==> src/rtl/mips_mem_bus_arbiter_if.sv <==
// Avalon-style memory port used for the fetch, data and shared slave sides
// of mips_mem_bus_arbiter.
interface mips_mem_bus_arbiter_if #(
    parameter int unsigned ADDR_W = 32,
    parameter int unsigned DATA_W = 32
);
    localparam int unsigned BE_W = 4;

    logic [ADDR_W-1:0] address;
    logic              read;
    logic              write;
    logic [BE_W-1:0]   byteenable;
    logic [DATA_W-1:0] writedata;
    logic              waitrequest;
    logic [DATA_W-1:0] readdata;

    modport master (
        output address, read, write, byteenable, writedata,
        input  waitrequest, readdata
    );

    modport slave (
        input  address, read, write, byteenable, writedata,
        output waitrequest, readdata
    );
endinterface

==> src/rtl/mips_mem_bus_arbiter.sv <==
// Shares one memory slave between the CPU fetch and data masters, with a stall
// watchdog. Optional MIPS_ARB_ROUND_ROBIN_EN alternates grants on contention.
module mips_mem_bus_arbiter #(
    parameter int unsigned ADDR_W   = 32,
    parameter int unsigned DATA_W   = 32,
    parameter int unsigned MAX_WAIT = 64
) (
    input  logic                   clk,
    input  logic                   reset,
    mips_mem_bus_arbiter_if.slave  i_bus,
    mips_mem_bus_arbiter_if.slave  d_bus,
    mips_mem_bus_arbiter_if.master m_bus,
    output logic                   bus_error,
    output logic                   grant_d
);
    localparam int unsigned WD_W = 16;
    localparam int unsigned BE_W = 4;
    localparam logic [WD_W-1:0]   WD_LIMIT   = WD_W'(MAX_WAIT);
    localparam logic [DATA_W-1:0] ABORT_DATA = DATA_W'(32'hDEADBEEF);

    typedef enum logic [1:0] {IDLE, BUSY_I, BUSY_D} state_t;

    state_t          state;
    logic [WD_W-1:0] wd_cnt;
    logic            wr_q;
    logic            busy_c;
    logic            abort_c;
    logic            done_c;
    logic            d_req_c;
    logic            pick_d_c;
    logic            unused_fetch_wr;

    // The fetch master is read-only; its write-side fields are never used.
    assign unused_fetch_wr = ^{i_bus.write, i_bus.byteenable, i_bus.writedata};

    assign busy_c  = (state != IDLE);
    assign abort_c = busy_c && (MAX_WAIT != 0) && (wd_cnt >= WD_LIMIT);
    assign done_c  = busy_c && (abort_c || !m_bus.waitrequest);
    assign d_req_c = d_bus.read || d_bus.write;

`ifdef MIPS_ARB_ROUND_ROBIN_EN
    logic last_d;
    assign pick_d_c = d_req_c && !(i_bus.read && last_d);
`else
    assign pick_d_c = d_req_c;
`endif

    // State, grant, watchdog and sticky error; the operation type is latched
    // at grant so a master dropping its strobe cannot cut the access short.
    always_ff @(posedge clk or negedge reset) begin
        if (!reset) begin
            state     <= IDLE;
            wd_cnt    <= '0;
            wr_q      <= 1'b0;
            bus_error <= 1'b0;
            grant_d   <= 1'b0;
`ifdef MIPS_ARB_ROUND_ROBIN_EN
            last_d    <= 1'b0;
`endif
        end else begin
            case (state)
                IDLE: begin
                    wd_cnt <= '0;
                    if (pick_d_c) begin
                        state   <= BUSY_D;
                        grant_d <= 1'b1;
                        wr_q    <= d_bus.write;
`ifdef MIPS_ARB_ROUND_ROBIN_EN
                        last_d  <= 1'b1;
`endif
                    end else if (i_bus.read) begin
                        state   <= BUSY_I;
                        grant_d <= 1'b0;
                        wr_q    <= 1'b0;
`ifdef MIPS_ARB_ROUND_ROBIN_EN
                        last_d  <= 1'b0;
`endif
                    end
                end
                default: begin
                    if (done_c) begin
                        state   <= IDLE;
                        grant_d <= 1'b0;
                        wd_cnt  <= '0;
                        if (abort_c) begin
                            bus_error <= 1'b1;
                        end
                    end else if (m_bus.waitrequest && (wd_cnt != '1)) begin
                        wd_cnt <= wd_cnt + WD_W'(1);
                    end
                end
            endcase
        end
    end

    // Slave-side mux and master completion handshakes.
    always_comb begin
        m_bus.address     = '0;
        m_bus.read        = 1'b0;
        m_bus.write       = 1'b0;
        m_bus.byteenable  = '0;
        m_bus.writedata   = '0;
        i_bus.waitrequest = 1'b1;
        i_bus.readdata    = '0;
        d_bus.waitrequest = 1'b1;
        d_bus.readdata    = '0;
        case (state)
            BUSY_I: begin
                m_bus.address    = i_bus.address;
                m_bus.read       = !abort_c;
                m_bus.byteenable = {BE_W{1'b1}};
                if (done_c) begin
                    i_bus.waitrequest = 1'b0;
                    i_bus.readdata    = abort_c ? ABORT_DATA : m_bus.readdata;
                end
            end
            BUSY_D: begin
                m_bus.address    = d_bus.address;
                m_bus.read       = !wr_q && !abort_c;
                m_bus.write      = wr_q && !abort_c;
                m_bus.byteenable = d_bus.byteenable;
                m_bus.writedata  = d_bus.writedata;
                if (done_c) begin
                    d_bus.waitrequest = 1'b0;
                    d_bus.readdata    = abort_c ? ABORT_DATA : m_bus.readdata;
                end
            end
            default: ;
        endcase
    end
endmodule

==> src/flat_wrapper.sv <==
// flat-port wrapper written by rule: the top's interface ports become plain ports
module mips_mem_bus_arbiter_flat 
#(
    parameter int unsigned ADDR_W   = 32,
    parameter int unsigned DATA_W   = 32,
    parameter int unsigned MAX_WAIT = 64
)
  (clk, reset, bus_error, grant_d, i_bus_address, i_bus_read, i_bus_write, i_bus_byteenable, i_bus_writedata, i_bus_waitrequest, i_bus_readdata, d_bus_address, d_bus_read, d_bus_write, d_bus_byteenable, d_bus_writedata, d_bus_waitrequest, d_bus_readdata, m_bus_address, m_bus_read, m_bus_write, m_bus_byteenable, m_bus_writedata, m_bus_waitrequest, m_bus_readdata);
  mips_mem_bus_arbiter_if #(.ADDR_W(ADDR_W), .DATA_W(DATA_W)) i_bus_i ();
  mips_mem_bus_arbiter_if #(.ADDR_W(ADDR_W), .DATA_W(DATA_W)) d_bus_i ();
  mips_mem_bus_arbiter_if #(.ADDR_W(ADDR_W), .DATA_W(DATA_W)) m_bus_i ();
  input  logic clk;
  input  logic reset;
  output logic bus_error;
  output logic grant_d;
  input wire logic [$bits(i_bus_i.address)-1:0] i_bus_address;
  input wire logic [$bits(i_bus_i.read)-1:0] i_bus_read;
  input wire logic [$bits(i_bus_i.write)-1:0] i_bus_write;
  input wire logic [$bits(i_bus_i.byteenable)-1:0] i_bus_byteenable;
  input wire logic [$bits(i_bus_i.writedata)-1:0] i_bus_writedata;
  output wire logic [$bits(i_bus_i.waitrequest)-1:0] i_bus_waitrequest;
  output wire logic [$bits(i_bus_i.readdata)-1:0] i_bus_readdata;
  input wire logic [$bits(d_bus_i.address)-1:0] d_bus_address;
  input wire logic [$bits(d_bus_i.read)-1:0] d_bus_read;
  input wire logic [$bits(d_bus_i.write)-1:0] d_bus_write;
  input wire logic [$bits(d_bus_i.byteenable)-1:0] d_bus_byteenable;
  input wire logic [$bits(d_bus_i.writedata)-1:0] d_bus_writedata;
  output wire logic [$bits(d_bus_i.waitrequest)-1:0] d_bus_waitrequest;
  output wire logic [$bits(d_bus_i.readdata)-1:0] d_bus_readdata;
  output wire logic [$bits(m_bus_i.address)-1:0] m_bus_address;
  output wire logic [$bits(m_bus_i.read)-1:0] m_bus_read;
  output wire logic [$bits(m_bus_i.write)-1:0] m_bus_write;
  output wire logic [$bits(m_bus_i.byteenable)-1:0] m_bus_byteenable;
  output wire logic [$bits(m_bus_i.writedata)-1:0] m_bus_writedata;
  input wire logic [$bits(m_bus_i.waitrequest)-1:0] m_bus_waitrequest;
  input wire logic [$bits(m_bus_i.readdata)-1:0] m_bus_readdata;
  assign i_bus_i.address = i_bus_address;
  assign i_bus_i.read = i_bus_read;
  assign i_bus_i.write = i_bus_write;
  assign i_bus_i.byteenable = i_bus_byteenable;
  assign i_bus_i.writedata = i_bus_writedata;
  assign i_bus_waitrequest = i_bus_i.waitrequest;
  assign i_bus_readdata = i_bus_i.readdata;
  assign d_bus_i.address = d_bus_address;
  assign d_bus_i.read = d_bus_read;
  assign d_bus_i.write = d_bus_write;
  assign d_bus_i.byteenable = d_bus_byteenable;
  assign d_bus_i.writedata = d_bus_writedata;
  assign d_bus_waitrequest = d_bus_i.waitrequest;
  assign d_bus_readdata = d_bus_i.readdata;
  assign m_bus_address = m_bus_i.address;
  assign m_bus_read = m_bus_i.read;
  assign m_bus_write = m_bus_i.write;
  assign m_bus_byteenable = m_bus_i.byteenable;
  assign m_bus_writedata = m_bus_i.writedata;
  assign m_bus_i.waitrequest = m_bus_waitrequest;
  assign m_bus_i.readdata = m_bus_readdata;
  mips_mem_bus_arbiter #(.ADDR_W(ADDR_W), .DATA_W(DATA_W), .MAX_WAIT(MAX_WAIT)) u_core (.clk(clk), .reset(reset), .i_bus(i_bus_i), .d_bus(d_bus_i), .m_bus(m_bus_i), .bus_error(bus_error), .grant_d(grant_d));
endmodule
==> config.mk <==
export PLATFORM = ihp-sg13g2
export DESIGN_NAME = mips_mem_bus_arbiter_flat
export DESIGN_NICKNAME = d
export VERILOG_FILES = /design/src/rtl/mips_mem_bus_arbiter_if.sv /design/src/rtl/mips_mem_bus_arbiter.sv /design/src/flat_wrapper.sv
export SDC_FILE = /design/constraint.sdc
export NUM_CORES = 1
export LEC_CHECK = 0
export BUFFER_PORTS_ARGS = -buffer_cell sg13g2_buf_2
export CORE_ASPECT_RATIO = 0.9
export CORE_UTILIZATION = 27
export DETAILED_ROUTE_END_ITERATION = 10
export PLACE_DENSITY = 0.84
export SETUP_SLACK_MARGIN = 0.2
export SYNTH_ARGS = -nofsm -noshare
export SYNTH_HDL_FRONTEND = slang
export SYNTH_SLANG_ARGS = --single-unit
==> constraint.sdc <==
create_clock -name clk -period 0.9 [get_ports clk]
set_input_delay 0.135 -clock clk [delete_from_list [all_inputs] [get_ports clk]]
set_output_delay 0.135 -clock clk [all_outputs]
set_load 0.01 [all_outputs]
Word-level counts from Yosys, hierarchy flattened
Index checks and enable logic that the tools add are counted.
{ "classes": {"addsub": 1, "n_mul": 0, "n_div": 0, "order_cmp": 1, "eq_ne": 4, "shift": 0, "muxes": 24, "n_bitwise": 1, "n_reduce_logical": 18} }
{ "ops": {"columns": ["cell", "n"], "rows": [
  ["$mux 32", 5],
  ["$pmux 32 s2", 1],
  ["$mux 16", 3],
  ["$add 16x1->16 const B", 1],
  ["$ge 16x7->1 const B", 1],
  ["$ne 16x16->1 const B", 1],
  ["$mux 1", 9],
  ["$mux 2", 4],
  ["$pmux 4 s2", 1],
  ["$reduce_bool 2->1", 3],
  ["$logic_and 1x1->1", 5],
  ["$reduce_and 2->1", 2],
  ["$logic_not 1->1", 3],
  ["$ne 3x2->1 const B", 1],
  ["$reduce_and 3->1", 1],
  ["$reduce_bool 3->1", 1],
  ["$eq 2x1->1 const B", 1],
  ["$eq 2x2->1 const B", 1],
  ["$logic_not 2->1", 1],
  ["$logic_or 1x1->1", 2],
  ["$pmux 1 s2", 1],
  ["$not 1->1", 1]
]} }
{ "totals": {"ff_bits": 21, "latchBits": 0, "mem_bits_rw": 0, "romBits": 0, "in_bits": 175, "output_inout_bits": 138, "memories": 0} }

Depth between registers and ports, before layout
Gate-level depths: netlist (run 1).
{ "logic_depth": {"depth_word": 6, "depth_mapped": 5, "depth_no_buf": 3} }

Least setup slack after synthesis (run 1)
Ideal clock, no wire load.
{ "synth_path": {"path_kind": "flip-flop to output port", "startpoint": "reg u_core.state[1]", "endpoint": "out d_bus_readdata[19]", "arrival_time_ns": 0.785, "path_slack_ns": -0.020, "path_stages_with_launch": 6, "path_cell_list": "dfrbpq_1 > nor2b_2 > buf_8 > nand2_2 > buf_8 > nor2_2"} }
{ "synth_between": {"elab_chain_cells": 6, "elab_cells_between_ends": 8, "cone_classes": "eq/ne: 1; mux: 3; reduce/logical: 4"} }
{ "synth_rtl": {"columns": ["element", "line_no", "source"], "rows": [
  ["start: declaration", "mips_mem_bus_arbiter.sv:23", "state_t state;"],
  ["start signal: assignment", "mips_mem_bus_arbiter.sv:52", "state <= IDLE;"],
  ["start signal: assignment", "mips_mem_bus_arbiter.sv:65", "state <= BUSY_D;"],
  ["start signal: assignment", "mips_mem_bus_arbiter.sv:72", "state <= BUSY_I;"],
  ["$reduce_bool 2->1", "mips_mem_bus_arbiter.sv:36", "assign busy_c = (state != IDLE);"],
  ["$logic_and 1x1->1", "mips_mem_bus_arbiter.sv:37", "assign abort_c = busy_c && (MAX_WAIT != 0) && (wd_cnt >= WD_LIMIT);"],
  ["$logic_or 1x1->1", "mips_mem_bus_arbiter.sv:38", "assign done_c = busy_c && (abort_c || !m_bus.waitrequest);"],
  ["$logic_and 1x1->1", "mips_mem_bus_arbiter.sv:38", null],
  ["$mux 32", "mips_mem_bus_arbiter.sv:123", "if (done_c) begin"],
  ["$mux 32 *", "mips_mem_bus_arbiter.sv:107", "case (state)"],
  ["end: declaration", "flat_wrapper.sv:29", "output wire logic [$bits(d_bus_i.readdata)-1:0] d_bus_readdata;"]
]} }
Mark *: on every way between the ends. The rest lies on a longest branch, timed or not.

Worst setup path in the final report (run 1)
{ "layout_path": {"startpoint": "reg u_core.state[0]", "endpoint": "out d_bus_readdata[13]"} }
Same word-level chain as after synthesis.

==> results.md, run 1 <==
- Slowest Stage Delay on Critical Path: 0.20 ns
- Vias/cell: 5.05
- Clock-pin slew on the worst setup and hold paths: 0.04 ns
- Total gr overflow: 0
- Crit path kind: reg2out
- Antenna Nets Post-Route: 0
- Chip height: 133 um
- RSZ-0062 raised after global routing: yes
- Peak Freq: 879 MHz
- Metal4 Resource Use GR: 0.147%
- Filler Cell Count: 525
- Post-Syn Area: 0.00290 mm2
- Number of global-route vias before repair: 2894
- Proportion of layout cells with a drive suffix above 1: 69.9%
- Global-route Metal2 utilization: 31.1%
- Power per cell area: 730 mW/mm2
- Synth Area per Inst: 10.9 um2
- Die area: 0.0192 mm2
- Tapcell Cnt: 0
- Synth unique cells: 26
- N_diodes: 0
- Largest net degree at the start of global routing: 9
- Failing checks: setup timing
- Slowest-stage cell, CP: dfrbpq_2
- Slew headroom: 92.4%
- Startpoint types: register
- Final setup vio count: 136
- Sequential fraction of the synthesis area: 18.6%
- Cells after synthesis: 266
- Most used DFF post-synth: dfrbpq_1
- Cts hold-fix bufs: 0
- Worst reg2reg startpoint: u_core.wd_cnt[6]
- Reg2reg end: u_core.wd_cnt[6]
- Row count: 25
- Chip width: 144 um
- Total core area: 0.0103 mm2
- Multi-input combinational cell area: 0.00211 mm2
- Worst endpoint required time: 0.76 ns
- Min setup slack post-route: -0.237 ns
- Worst-Skew Late Latency: 0.17 ns
- Peak supply drop: 16.1 mV
- H-Tree Depth: 1
- Min-delay src: i_bus_read
- Drt pass-1 iters: 5
- Leakage power: 291 nW
- Type of the worst min-delay path: in2reg
- Via count: 2986
- Max_cap viols: 0
- Root Driver: buf_4
- Hold endpoint: u_core.state[0]
- Area Growth Syn to Fin: 137%
- Hold path depth: 3
- Synthesized Nets: 441
- Pins over their fanout limit: 0
- Gr usage total: 10.8%
- Clk buf depth: 2
- Detailed Route WL: 16.7 mm
- Starting Density: 28.3%
- Final nets: 767
- Worst Tran Pin Value: 0.190 ns
- Final Slew Violations: 0
- IO buf count: 275
- DP Wirelength: 14.4 mm
- CTS Buf Count: 3
- Fin crit period: 1.14 ns
- Setup crit end kind: output port
- Initial DRC count: 320
- Global route hottest layer: Metal2
- Final critical-path share of the clock period: 126%
- I/O Pins: 313
- Placed insts: 571
- Crit path from: u_core.state[0]
- Antenna violations before repair: 0
- WHS: 0.155 ns
- Reg-to-reg slack, setup: 0.07 ns
- YS warnings: 1
- Routed length per instance: 28.3 um
- Metal3 Track Usage GR: 14.3%
- Clock sink count: 11
- First-pass GRT wire length: 23.3 mm
- CP most frequent cell: buf_2
- Final cell count without fillers: 591
- Register Area: 544 um2
- CP arrival: 1.00 ns
- Final Wtd Congestion: 0.628
- TritonCTS clock tree: done
- Status: complete, but fails checks
- # DRC: 0
- Worst Skew: 0.00276 ns
- Final hold violation count: 0
- Worst-case reg-to-reg path depth: 5
- Cell Chain, Critical Path: buf_2, nor2b_2, buf_2, nand2_2, buf_8, buf_4, nor2_2, buf_2
- CP Max Fanout: 8
- Flops & latches, synth: 11
## metrics by stage
stage               power (W)  area [um2]  TNS [ns]  utilization, %  setup slack [ns]
global placement      0.00379        5920     -1.28            57.7           -0.0543
global route          0.00528        6870    -33.19            67.0            -0.288
detailed placement    0.00386        5920     -3.28            57.7           -0.0831
CTS                   0.00456        6580    -25.25            64.2            -0.233
finish                0.00501        6870    -25.49            67.0            -0.237
floorplan             0.00223        3130         0               -            0.0383
## cell usage in the layout (no fill, tap or decap), drive strengths merged
master	synthesis	final
buf	21	345
nor2	64	64
and2	49	49
inv	36	37
a22oi	33	33
nor2b	22	22
dfrbpq	11	11
a21o	5	5
nand2b	5	5
o21ai	3	3
nor3	3	3
nand2	2	2
nand4	2	2
xor2	2	2
xnor2	2	2
a21oi	2	2
mux2	1	1
nand3	1	1
nor4	1	1
or2	1	1
## cell type report
class / instances / share of cell area, %
Timing Repair Buffer: 342 / 57.8
Multi-Input combinational cell: 198 / 30.7
Sequential cell: 11 / 7.92
Inverter: 36 / 2.85
Clock buffer: 3 / 0.634
Clock inverter: 1 / 0.0792
## layer usage
metal	routed length, um	up-vias
Metal5	0	-
Metal4	397	0
Metal3	5990	90
Metal2	10300	1399
Metal1	-	1497
## registers in the layout, summed over array words and instances (netlist names)
name	flops
u_core.bus_error	1
u_core.wd_cnt	7
u_core.wr_q	1
u_core.state	2
## power breakdown
part	internal (W)	total, W	switching (W)
Sequential	0.000760	0.000791	0.0000306
Clock	0.000126	0.000231	0.000105
Combinational	0.00235	0.00399	0.00164
Total	0.00324	0.00501	0.00178
## kinds of logic (layout without fill, tap and decap cells)
group | Yosys count | in the layout | synth area share [%]
muxes | 1 | 1 | 0.626
xor gates and xnor gates | 4 | 4 | 2.00
buffers and inverters | 57 | 382 | 16.5
and+or+nand+nor | 150 | 150 | 46.1
DFF | 11 | 11 | 18.6
AOI/OAI and AO/OA | 43 | 43 | 16.1
## timing repair
| action | 4_1_cts | 5_1_grt |
|---|---|---|
| setup endpoints to repair | 147 | 148 |
| setup buffers | 14 | 2 |
| resized for setup | 63 | 23 |
| pin swaps | 41 | 22 |
## critical path, delay by kind of cell (launching register included)
family        cells  cell delay, ns
buf+inv           5            0.46
flops             1            0.20
simple gates      3            0.19
## synthesized netlist by cell type (4+ instances only)
cell type / n / share of area, %
buf_2: 11 / 3.4
and2_1: 49 / 15
dfrbpq_1: 11 / 19
nor2_1: 45 / 11
nand2b_1: 4 / 1.3
a22oi_1: 33 / 12
nor2_2: 19 / 7.1
buf_8: 5 / 4.1
a21o_1: 5 / 2.2
inv_1: 36 / 6.8
buf_4: 4 / 2.0
nor2b_1: 20 / 6.3
## how the worst max path moves through the flow
stage	endpoint	slack [ns]	cells after the start
after CTS	d_bus_readdata[13]	-0.23	8
after floorplan	d_bus_readdata[19]	0.04	5
after detailed placement	d_bus_readdata[7]	-0.08	6
after global routing	i_bus_readdata[29]	-0.29	6
after global placement	d_bus_readdata[17]	-0.05	6
final	d_bus_readdata[13]	-0.24	8
Note: power is estimated with default switching activity, not from simulation.
==> inputs of run 2 (changes only) <==
==> constraint.sdc (replaced) <==
create_clock -name clk -period 1 [get_ports clk]
set_input_delay 0.15 -clock clk [delete_from_list [all_inputs] [get_ports clk]]
set_output_delay 0.15 -clock clk [all_outputs]
set_load 0.01 [all_outputs]
==> run 2 against run 1 <==
- flip-flop and latch count unchanged
- clock power down 9.1%
- the flow still finishes with violations (setup timing)
- critical path depth down 2
- count of clock-buffer cells in the layout unchanged
- power down 15%
- non-clock buffer count down 9
- clock skew up 0.0021 ns
- critical endpoint is now m_bus_address[0]
- utilization down 1.7 points
- via count down 5.7%
- first-iteration DRC count down 34%
- routed wire length down 5.2%
==> results.md, run 2 (synthesis results as in run 1) <==
- Status: complete, but fails checks
- Failing checks: setup timing
- Number of global-route vias before repair: 2865
- Placed insts: 557
- Post-Place Cell Area: 0.00562 mm2
- Peak Freq: 853 MHz
- Startpoint types: register
- Worst Tran Pin Value: 0.166 ns
- Row count: 25
- Design area: 0.00669 mm2
- I/O Pins: 313
- Largest register by flop count: u_core.wd_cnt
- CP Max Fanout: 8
- Slew headroom: 93.4%
- Setup crit end kind: output port
- Peak supply drop: 9.11 mV
- Final Wtd Congestion: 0.640
- Reg2reg end: u_core.wd_cnt[3]
- Slowest-stage cell, CP: dfrbpq_2
- Initial DRC count: 210
- Chip width: 144 um
- Root Driver: buf_4
- Reg-to-reg slack, setup: 0.13 ns
- Largest net degree at the start of global routing: 9
- N_diodes: 0
- First-pass GRT wire length: 22.4 mm
- Power per cell area: 637 mW/mm2
- Worst reg2reg startpoint: u_core.state[1]
- Type of the worst min-delay path: in2reg
- Worst-case reg-to-reg path depth: 6
- Register Area: 543 um2
- Final Slew Violations: 0
- Vias/cell: 4.84
- Final nets: 758
- Metal3 Track Usage GR: 14.2%
- RSZ-0062 raised after global routing: yes
- CP arrival: 1.02 ns
- Clock sink count: 11
- Filler Cell Count: 553
- Metal4 Resource Use GR: 0.269%
- Die area: 0.0192 mm2
- Final critical-path share of the clock period: 117%
- Max_cap viols: 0
- Antenna Nets Post-Route: 0
- Metal2 wire length: 9.43 mm
- Worst endpoint required time: 0.85 ns
- Total core area: 0.0103 mm2
- Pins over their fanout limit: 0
- Final hold violation count: 0
- DP Wirelength: 13.3 mm
- Slowest Stage Delay on Critical Path: 0.20 ns
- Detailed Route WL: 15.8 mm
- Final cell count without fillers: 582
- Fin crit period: 1.17 ns
- Starting Density: 28.3%
- Clk buf depth: 2
- Final setup vio count: 135
- Largest registers: u_core.wd_cnt x7, u_core.state x2
- Global-route Metal2 utilization: 29.4%
- # DRC: 0
- Metal4 wire length: 419 um
- Largest register FFs: 7
- Min setup slack post-route: -0.172 ns
- Routed length per instance: 27.2 um
- Multi-input combinational cell area: 0.00211 mm2
- Gr usage total: 10.4%
- Cell Chain, Critical Path: nor2b_2, buf_8, buf_8, a22oi_1, inv_1, buf_2
- TritonCTS clock tree: done
- Commonest non-fill, non-tap cells in the layout: buf_2 (276), nor2_2 (53), and2_1 (47)
- Area Growth Syn to Fin: 131%
- Via count: 2817
- Tapcell Cnt: 0
- Min-delay src: i_bus_read
- Hold path depth: 3
- CTS Buf Count: 3
- Most common cell after layout, fill and taps aside: buf_2
- Hold endpoint: u_core.state[0]
- CP most frequent cell: buf_8
- Cts hold-fix bufs: 0
- Crit path kind: reg2out
- Total gr overflow: 0
- Global route hottest layer: Metal2
- Proportion of layout cells with a drive suffix above 1: 69.6%
- Drt pass-1 iters: 4
- Chip height: 133 um
- Worst-Skew Late Latency: 0.17 ns
- Leakage power: 296 nW
- Detail Route Metal3 WL: 5.98 mm
- Worst Skew: 0.00489 ns
- IO buf count: 275
- Antenna violations before repair: 0
- H-Tree Depth: 1
- Clock-pin slew on the worst setup and hold paths: 0.04 ns
-- run 2: through the flow --
step | utilization (%) | TNS, ns | setup WS [ns] | power (W) | hold WS, ns
floorplan | - | 0 | 0.123 | 0.00200 | 0.247
global placement | 54.8 | -0.162 | -0.0230 | 0.00297 | 0.276
detailed placement | 54.8 | -1.20 | -0.0621 | 0.00304 | 0.278
CTS | 62.5 | -16.54 | -0.166 | 0.00394 | 0.159
global route | 65.3 | -23.93 | -0.233 | 0.00450 | 0.169
finish | 65.3 | -15.83 | -0.172 | 0.00426 | 0.169
-- run 2: worst max-delay path by stage --
stage	from	depth (start not counted)	to	slack (ns)
floorplan	u_core.state[1]	5	d_bus_readdata[19]	0.12
global placement	u_core.state[1]	6	m_bus_address[5]	-0.02
detailed placement	u_core.state[1]	6	m_bus_address[29]	-0.06
CTS	u_core.state[1]	5	d_bus_readdata[14]	-0.17
global route	u_core.state[1]	6	m_bus_address[0]	-0.23
finish	u_core.state[1]	6	m_bus_address[0]	-0.17
-- run 2: power breakdown --
part | switching [W] | internal (W)
sequential | 0.0000287 | 0.000682
combinational | 0.00142 | 0.00192
clock | 0.0000968 | 0.000113
-- run 2: metal layers --
layer / share of wire [%] / vias to the layer above
Metal3: 38 / 64
Metal2: 60 / 1273
Metal4: 2.6 / 0
Metal1: - / 1480
Metal5: 0 / -
-- run 2: cell type report --
| cell class | count | area share [%] |
|---|---|---|
| Timing Repair Buffer | 333 | 56.7 |
| Multi-Input combinational cell | 198 | 31.6 |
| Sequential cell | 11 | 8.11 |
| Inverter | 36 | 2.95 |
| Clock buffer | 3 | 0.651 |
| Clock inverter | 1 | 0.0813 |
-- run 2: repair_timing --
item	CTS	global route
pin swaps	72	30
resized for setup	77	23
setup buffers	17	4
cloned	0	0
endpoints found under the setup margin	144	148
-- run 2: critical path, delay by kind of cell (launching register included) --
kind                   cells  cell delay [ns]
AO/OA/AOI/OAI              1             0.08
AND/OR/NAND/NOR            1             0.18
flip-flops                 1             0.20
buffers and inverters      4             0.38
==> inputs of run 3 (changes only) <==
--- a/config.mk
+++ b/config.mk
@@ -5,11 +5,12 @@
 export SDC_FILE = /design/constraint.sdc
 export NUM_CORES = 1
 export LEC_CHECK = 0
-export BUFFER_PORTS_ARGS = -buffer_cell sg13g2_buf_2
+export ABC_AREA = 1
 export CORE_ASPECT_RATIO = 0.9
-export CORE_UTILIZATION = 27
+export CORE_UTILIZATION = 51
 export DETAILED_ROUTE_END_ITERATION = 10
-export PLACE_DENSITY = 0.84
+export DONT_BUFFER_PORTS = 1
+export PLACE_DENSITY = 0.76
 export SETUP_SLACK_MARGIN = 0.2
 export SYNTH_ARGS = -nofsm -noshare
 export SYNTH_HDL_FRONTEND = slang
==> run 3 against run 2 <==
- the flow now stops in global routing
- synthesized cell count up 17%
- area after synthesis up 2.0%
==> results.md, run 3 <==
- Yosys top cell area share: 18.2%
- Err: [ERROR DPL-0038] Utilization greater than 100%, impossible to legalize
- Stop stage: global routing
- Worst_ep kind: sequential cell input
- Synthesized Nets: 486
- Row count: 18
- Final Wtd Congestion: 0.707
- Chip height: 107 um
- Cells after synthesis: 311
- Worst_ep grt: u_core.state[1]$_DFFE_PN0P_/D
- Top post-synthesis cells by area: dfrbpq_1 (18%), a21oi_1 (15%), inv_1 (13%), o21ai_1 (11%), nor2b_1 (10%)
- Clk buf depth: 2
- Synth area leader: dfrbpq_1
- Post-Place Cell Area: 0.00378 mm2
- Leading cell types by count after synthesis: inv_1 (73), a21oi_1 (49), nand2_1 (38)
- IO buf count: 0
- YS warnings: 1
- Cts hold-fix bufs: 0
- I/O Pins: 313
- Status: did not finish
- Synth unique cells: 20
- Sequential fraction of the synthesis area: 18.2%
- Largest net degree at the start of global routing: 12
- Clock sink count: 11
- Synth Area per Inst: 9.50 um2
- Chip width: 115 um
- Most common cell in the synthesized netlist: inv_1
- CTS Buf Count: 3
- Most used DFF post-synth: dfrbpq_1
- Starting Density: 54.5%
- Pre-CTS setup slack: -0.0128 ns
- Post-Syn Area: 0.00296 mm2
- H-Tree Depth: 1
- Flops & latches, synth: 11
- DP Wirelength: 11.1 mm
- Root Driver: buf_4
[run 3: cell families after synthesis]
kind of cell / share of synthesized area [%]
simple gates: 32.3
flops: 18.2
buf+inv: 21.4
compound gates: 28.1
[run 3: what timing repair did]
item | 4_1_cts
cloned | 0
gates resized for setup | 118
pin swaps | 14
setup buffers | 32
endpoints found under the setup margin | 142
[run 3: metrics by stage]
stage | hold WS [ns] | setup TNS, ns | instances | util, %
floorplan | 0.246 | 0 | 311 | -
global placement | 0.251 | 0 | 347 | 69.6
detailed placement | 0.251 | -0.0144 | 347 | 69.6
CTS | 0.0756 | -8.67 | 383 | 89.7
==> inputs of run 4 (changes only) <==
--- a/config.mk
+++ b/config.mk
@@ -6,12 +6,10 @@
 export NUM_CORES = 1
 export LEC_CHECK = 0
 export ABC_AREA = 1
-export CORE_ASPECT_RATIO = 0.9
-export CORE_UTILIZATION = 51
+export CORE_UTILIZATION = 36
 export DETAILED_ROUTE_END_ITERATION = 10
 export DONT_BUFFER_PORTS = 1
-export PLACE_DENSITY = 0.76
-export SETUP_SLACK_MARGIN = 0.2
+export PLACE_DENSITY_LB_ADDON = 0.15
 export SYNTH_ARGS = -nofsm -noshare
 export SYNTH_HDL_FRONTEND = slang
 export SYNTH_SLANG_ARGS = --single-unit
==> constraint.sdc (replaced) <==
create_clock -name clk -period 1.3 [get_ports clk]
set_input_delay 0.195 -clock clk [delete_from_list [all_inputs] [get_ports clk]]
set_output_delay 0.195 -clock clk [all_outputs]
set_load 0.01 [all_outputs]
==> run 4 against run 3 <==
- the flow now finishes without violations
- synthesized cell count unchanged
- area after synthesis unchanged
==> results.md, run 4 <==
- Reg power frac: 31.2%
- Cells after synthesis: 311
- CP Max Fanout: 8
- Status: completed
- Final Slew Violations: 0
- Comb pwr share: 59.9%
- Clock sink count: 11
- Routed length per instance: 33.0 um
- Post-Syn Area: 0.00296 mm2
- Synth Area per Inst: 9.50 um2
- Clock power share: 8.9%
- Row count: 23
- Area Growth Syn to Fin: 14.2%
- Pre-CTS setup slack: 0.0985 ns
- Final hold violation count: 0
- Worst-Skew Late Latency: 0.17 ns
- Leakage power: 286 nW
- Peak Freq: 791 MHz
- Worst endpoint required time: 1.11 ns
- TritonCTS clock tree: done
- Proportion of layout cells with a drive suffix above 1: 17.2%
- I/O Pins: 313
- Yosys top cell area share: 18.2%
- Top post-synthesis cells by area: dfrbpq_1 (18%), a21oi_1 (15%), inv_1 (13%), o21ai_1 (11%), nor2b_1 (10%)
- DP Wirelength: 10.2 mm
- Starting Density: 37.7%
- Antenna violations before repair: 0
- First-pass GRT wire length: 15.1 mm
- Buffer and inverter count on the worst path: 4
- Synth area leader: dfrbpq_1
- Gr usage total: 8.74%
- Die area: 0.0158 mm2
- Min setup slack post-route: 0.0353 ns
- Via count: 2031
- Final setup vio count: 0
- Synth unique cells: 20
- Antenna Nets Post-Route: 0
- Leading cell types by count after synthesis: inv_1 (73), a21oi_1 (49), nand2_1 (38)
- Final nets: 524
- Slew headroom: 90.6%
- Type of the worst min-delay path: in2async
- Clk buf depth: 2
- End of the critical path: d_bus_readdata[13]
- IO buf count: 0
- Most common cell after layout, fill and taps aside: inv_1
- Setup TNS: 0 ns
- CP arrival: 1.07 ns
- Fin crit period: 1.26 ns
- Reg-to-reg slack, setup: 0.41 ns
- Sequential fraction of the synthesis area: 18.2%
- Switching share of power: 47.6%
- Synthesized Nets: 486
- Root Driver: buf_4
- CTS Buf Count: 3
- Power per cell area: 518 mW/mm2
- Most common cell in the synthesized netlist: inv_1
- Detailed Route WL: 11.5 mm
- Post-route core utilization: 43.0%
- RSZ-0062 raised after global routing: yes
- Slowest Stage Delay on Critical Path: 0.22 ns
- Crit path kind: reg2out
- Cts hold-fix bufs: 0
- Final critical-path share of the clock period: 97.3%
- Switching pwr: 0.000832 W
- Chip height: 126 um
- Largest net degree at the start of global routing: 12
- Pins over their fanout limit: 0
- Largest register FFs: 7
- Largest register by flop count: u_core.wd_cnt
- Worst Tran Pin Value: 0.236 ns
- Worst path depth: 6
- Worst reg2reg startpoint: u_core.wd_cnt[6]
- Commonest non-fill, non-tap cells in the layout: inv_1 (74), nand2_1 (38), o21ai_1 (37)
- Worst Skew: 0.00199 ns
- Reg2reg end: u_core.wd_cnt[3]
- # DRC: 0
- Initial DRC count: 178
- Largest registers: u_core.wd_cnt x7, u_core.state x2
- Worst-case reg-to-reg path depth: 5
- Max_cap viols: 0
- P_int: 0.000915 W
- YS warnings: 1
- Top Family by Delay on Critical Path: buffers and inverters
- Chip width: 126 um
- Slowest-stage cell, CP: dfrbpq_2
- Total gr overflow: 0
- Flops & latches, synth: 11
- Startpoint types: register
- Setup crit end kind: output port
- Filler Cell Count: 539
- Clock-pin slew on the worst setup and hold paths: 0.04 ns
- Cell Chain, Critical Path: inv_2, nor2_2, inv_4, buf_2, buf_1, a21oi_1
- Crit path from: u_core.wd_cnt[6]
- Drt pass-1 iters: 4
- Total core area: 0.00785 mm2
- N_diodes: 0
- Final Wtd Congestion: 0.690
- H-Tree Depth: 1
- Most used DFF post-synth: dfrbpq_1
- Tapcell Cnt: 0
- Number of global-route vias before repair: 1891
- Peak supply drop: 8.49 mV
- Vias/cell: 5.84
==> run 4: cell counts after synthesis <==
Identical to the previous run, type by type.
==> run 4: cell families (layout without fill, tap and decap cells) <==
group / after synthesis / after routing / share of synthesized area (%)
buffers and inverters: 98 / 135 / 21.4
AND/OR/NAND/NOR: 112 / 112 / 32.3
AO/OA/AOI/OAI: 90 / 90 / 28.1
flip-flops: 11 / 11 / 18.2
==> run 4: metrics by stage <==
| stage | instances | cell area [um2] | hold WS, ns | total power [W] |
|---|---|---|---|---|
| 6_report | 348 | 3370 | 0.122 | 0.00175 |
| 3_5_place_dp | 335 | 3120 | 0.262 | 0.00153 |
| 3_3_place_gp | 335 | 3120 | 0.260 | 0.00153 |
| 5_1_grt | 348 | 3370 | 0.115 | 0.00187 |
| 2_1_floorplan | 311 | 2960 | 0.246 | 0.00129 |
| 4_1_cts | 342 | 3190 | 0.123 | 0.00169 |
==> run 4: repair_timing <==
item                       in CTS  in global routing
resized for setup               2                 34
pin swaps                       3                  8
setup buffers                   3                  6
setup endpoints to repair      34                 76
==> run 4: how the worst min path moves through the flow <==
stage / startpoint / to / slack [ns] / cells after the start
after floorplan: u_core.wd_cnt[0] / u_core.wd_cnt[0] / 0.25 / 1
after global placement: u_core.wd_cnt[0] / u_core.wd_cnt[0] / 0.26 / 1
after detailed placement: u_core.wd_cnt[0] / u_core.wd_cnt[0] / 0.26 / 1
after CTS: reset / u_core.wd_cnt[0] / 0.12 / 0
after global routing: reset / u_core.wd_cnt[0] / 0.11 / 0
final: reset / u_core.wd_cnt[5] / 0.12 / 0
==> run 4: layer usage <==
layer | wire [um] | share of wire (%) | up-vias | GRT usage, %
Metal1 | - | - | 1041 | -
Metal2 | 5810 | 51 | 949 | 21.1
Metal3 | 5490 | 48 | 39 | 14.5
Metal4 | 199 | 1.7 | 2 | 0.181
Metal5 | 2 | 0.017 | - | 0
==> run 4: power groups by stage <==
| stage | clock network (W) | registers, W | logic (W) |
|---|---|---|---|
| after floorplan | 0 | 0.000546 | 0.000743 |
| after global placement | 0 | 0.000547 | 0.000984 |
| after detailed placement | 0 | 0.000548 | 0.000984 |
| after CTS | 0.000161 | 0.000543 | 0.000991 |
| after global routing | 0.000176 | 0.000550 | 0.00115 |
| final | 0.000156 | 0.000545 | 0.00105 |
==> run 4: layout make-up <==
class	count	area (um2)	area share (%)
Multi-Input combinational cell	202	1890	55.9
Clock buffer	3	43.5	1.29
Inverter	76	423	12.5
Timing Repair Buffer	55	474	14.0
Sequential cell	11	544	16.1
Clock inverter	1	5.44	0.161
==> run 4: worst register-to-register path, stage delays in order, from the launching register on <==
cell	delay, ns
dfrbpq_2	0.21
inv_2	0.08
nand2_2	0.11
nor2_1	0.13
inv_1	0.12
nor3_1	0.11
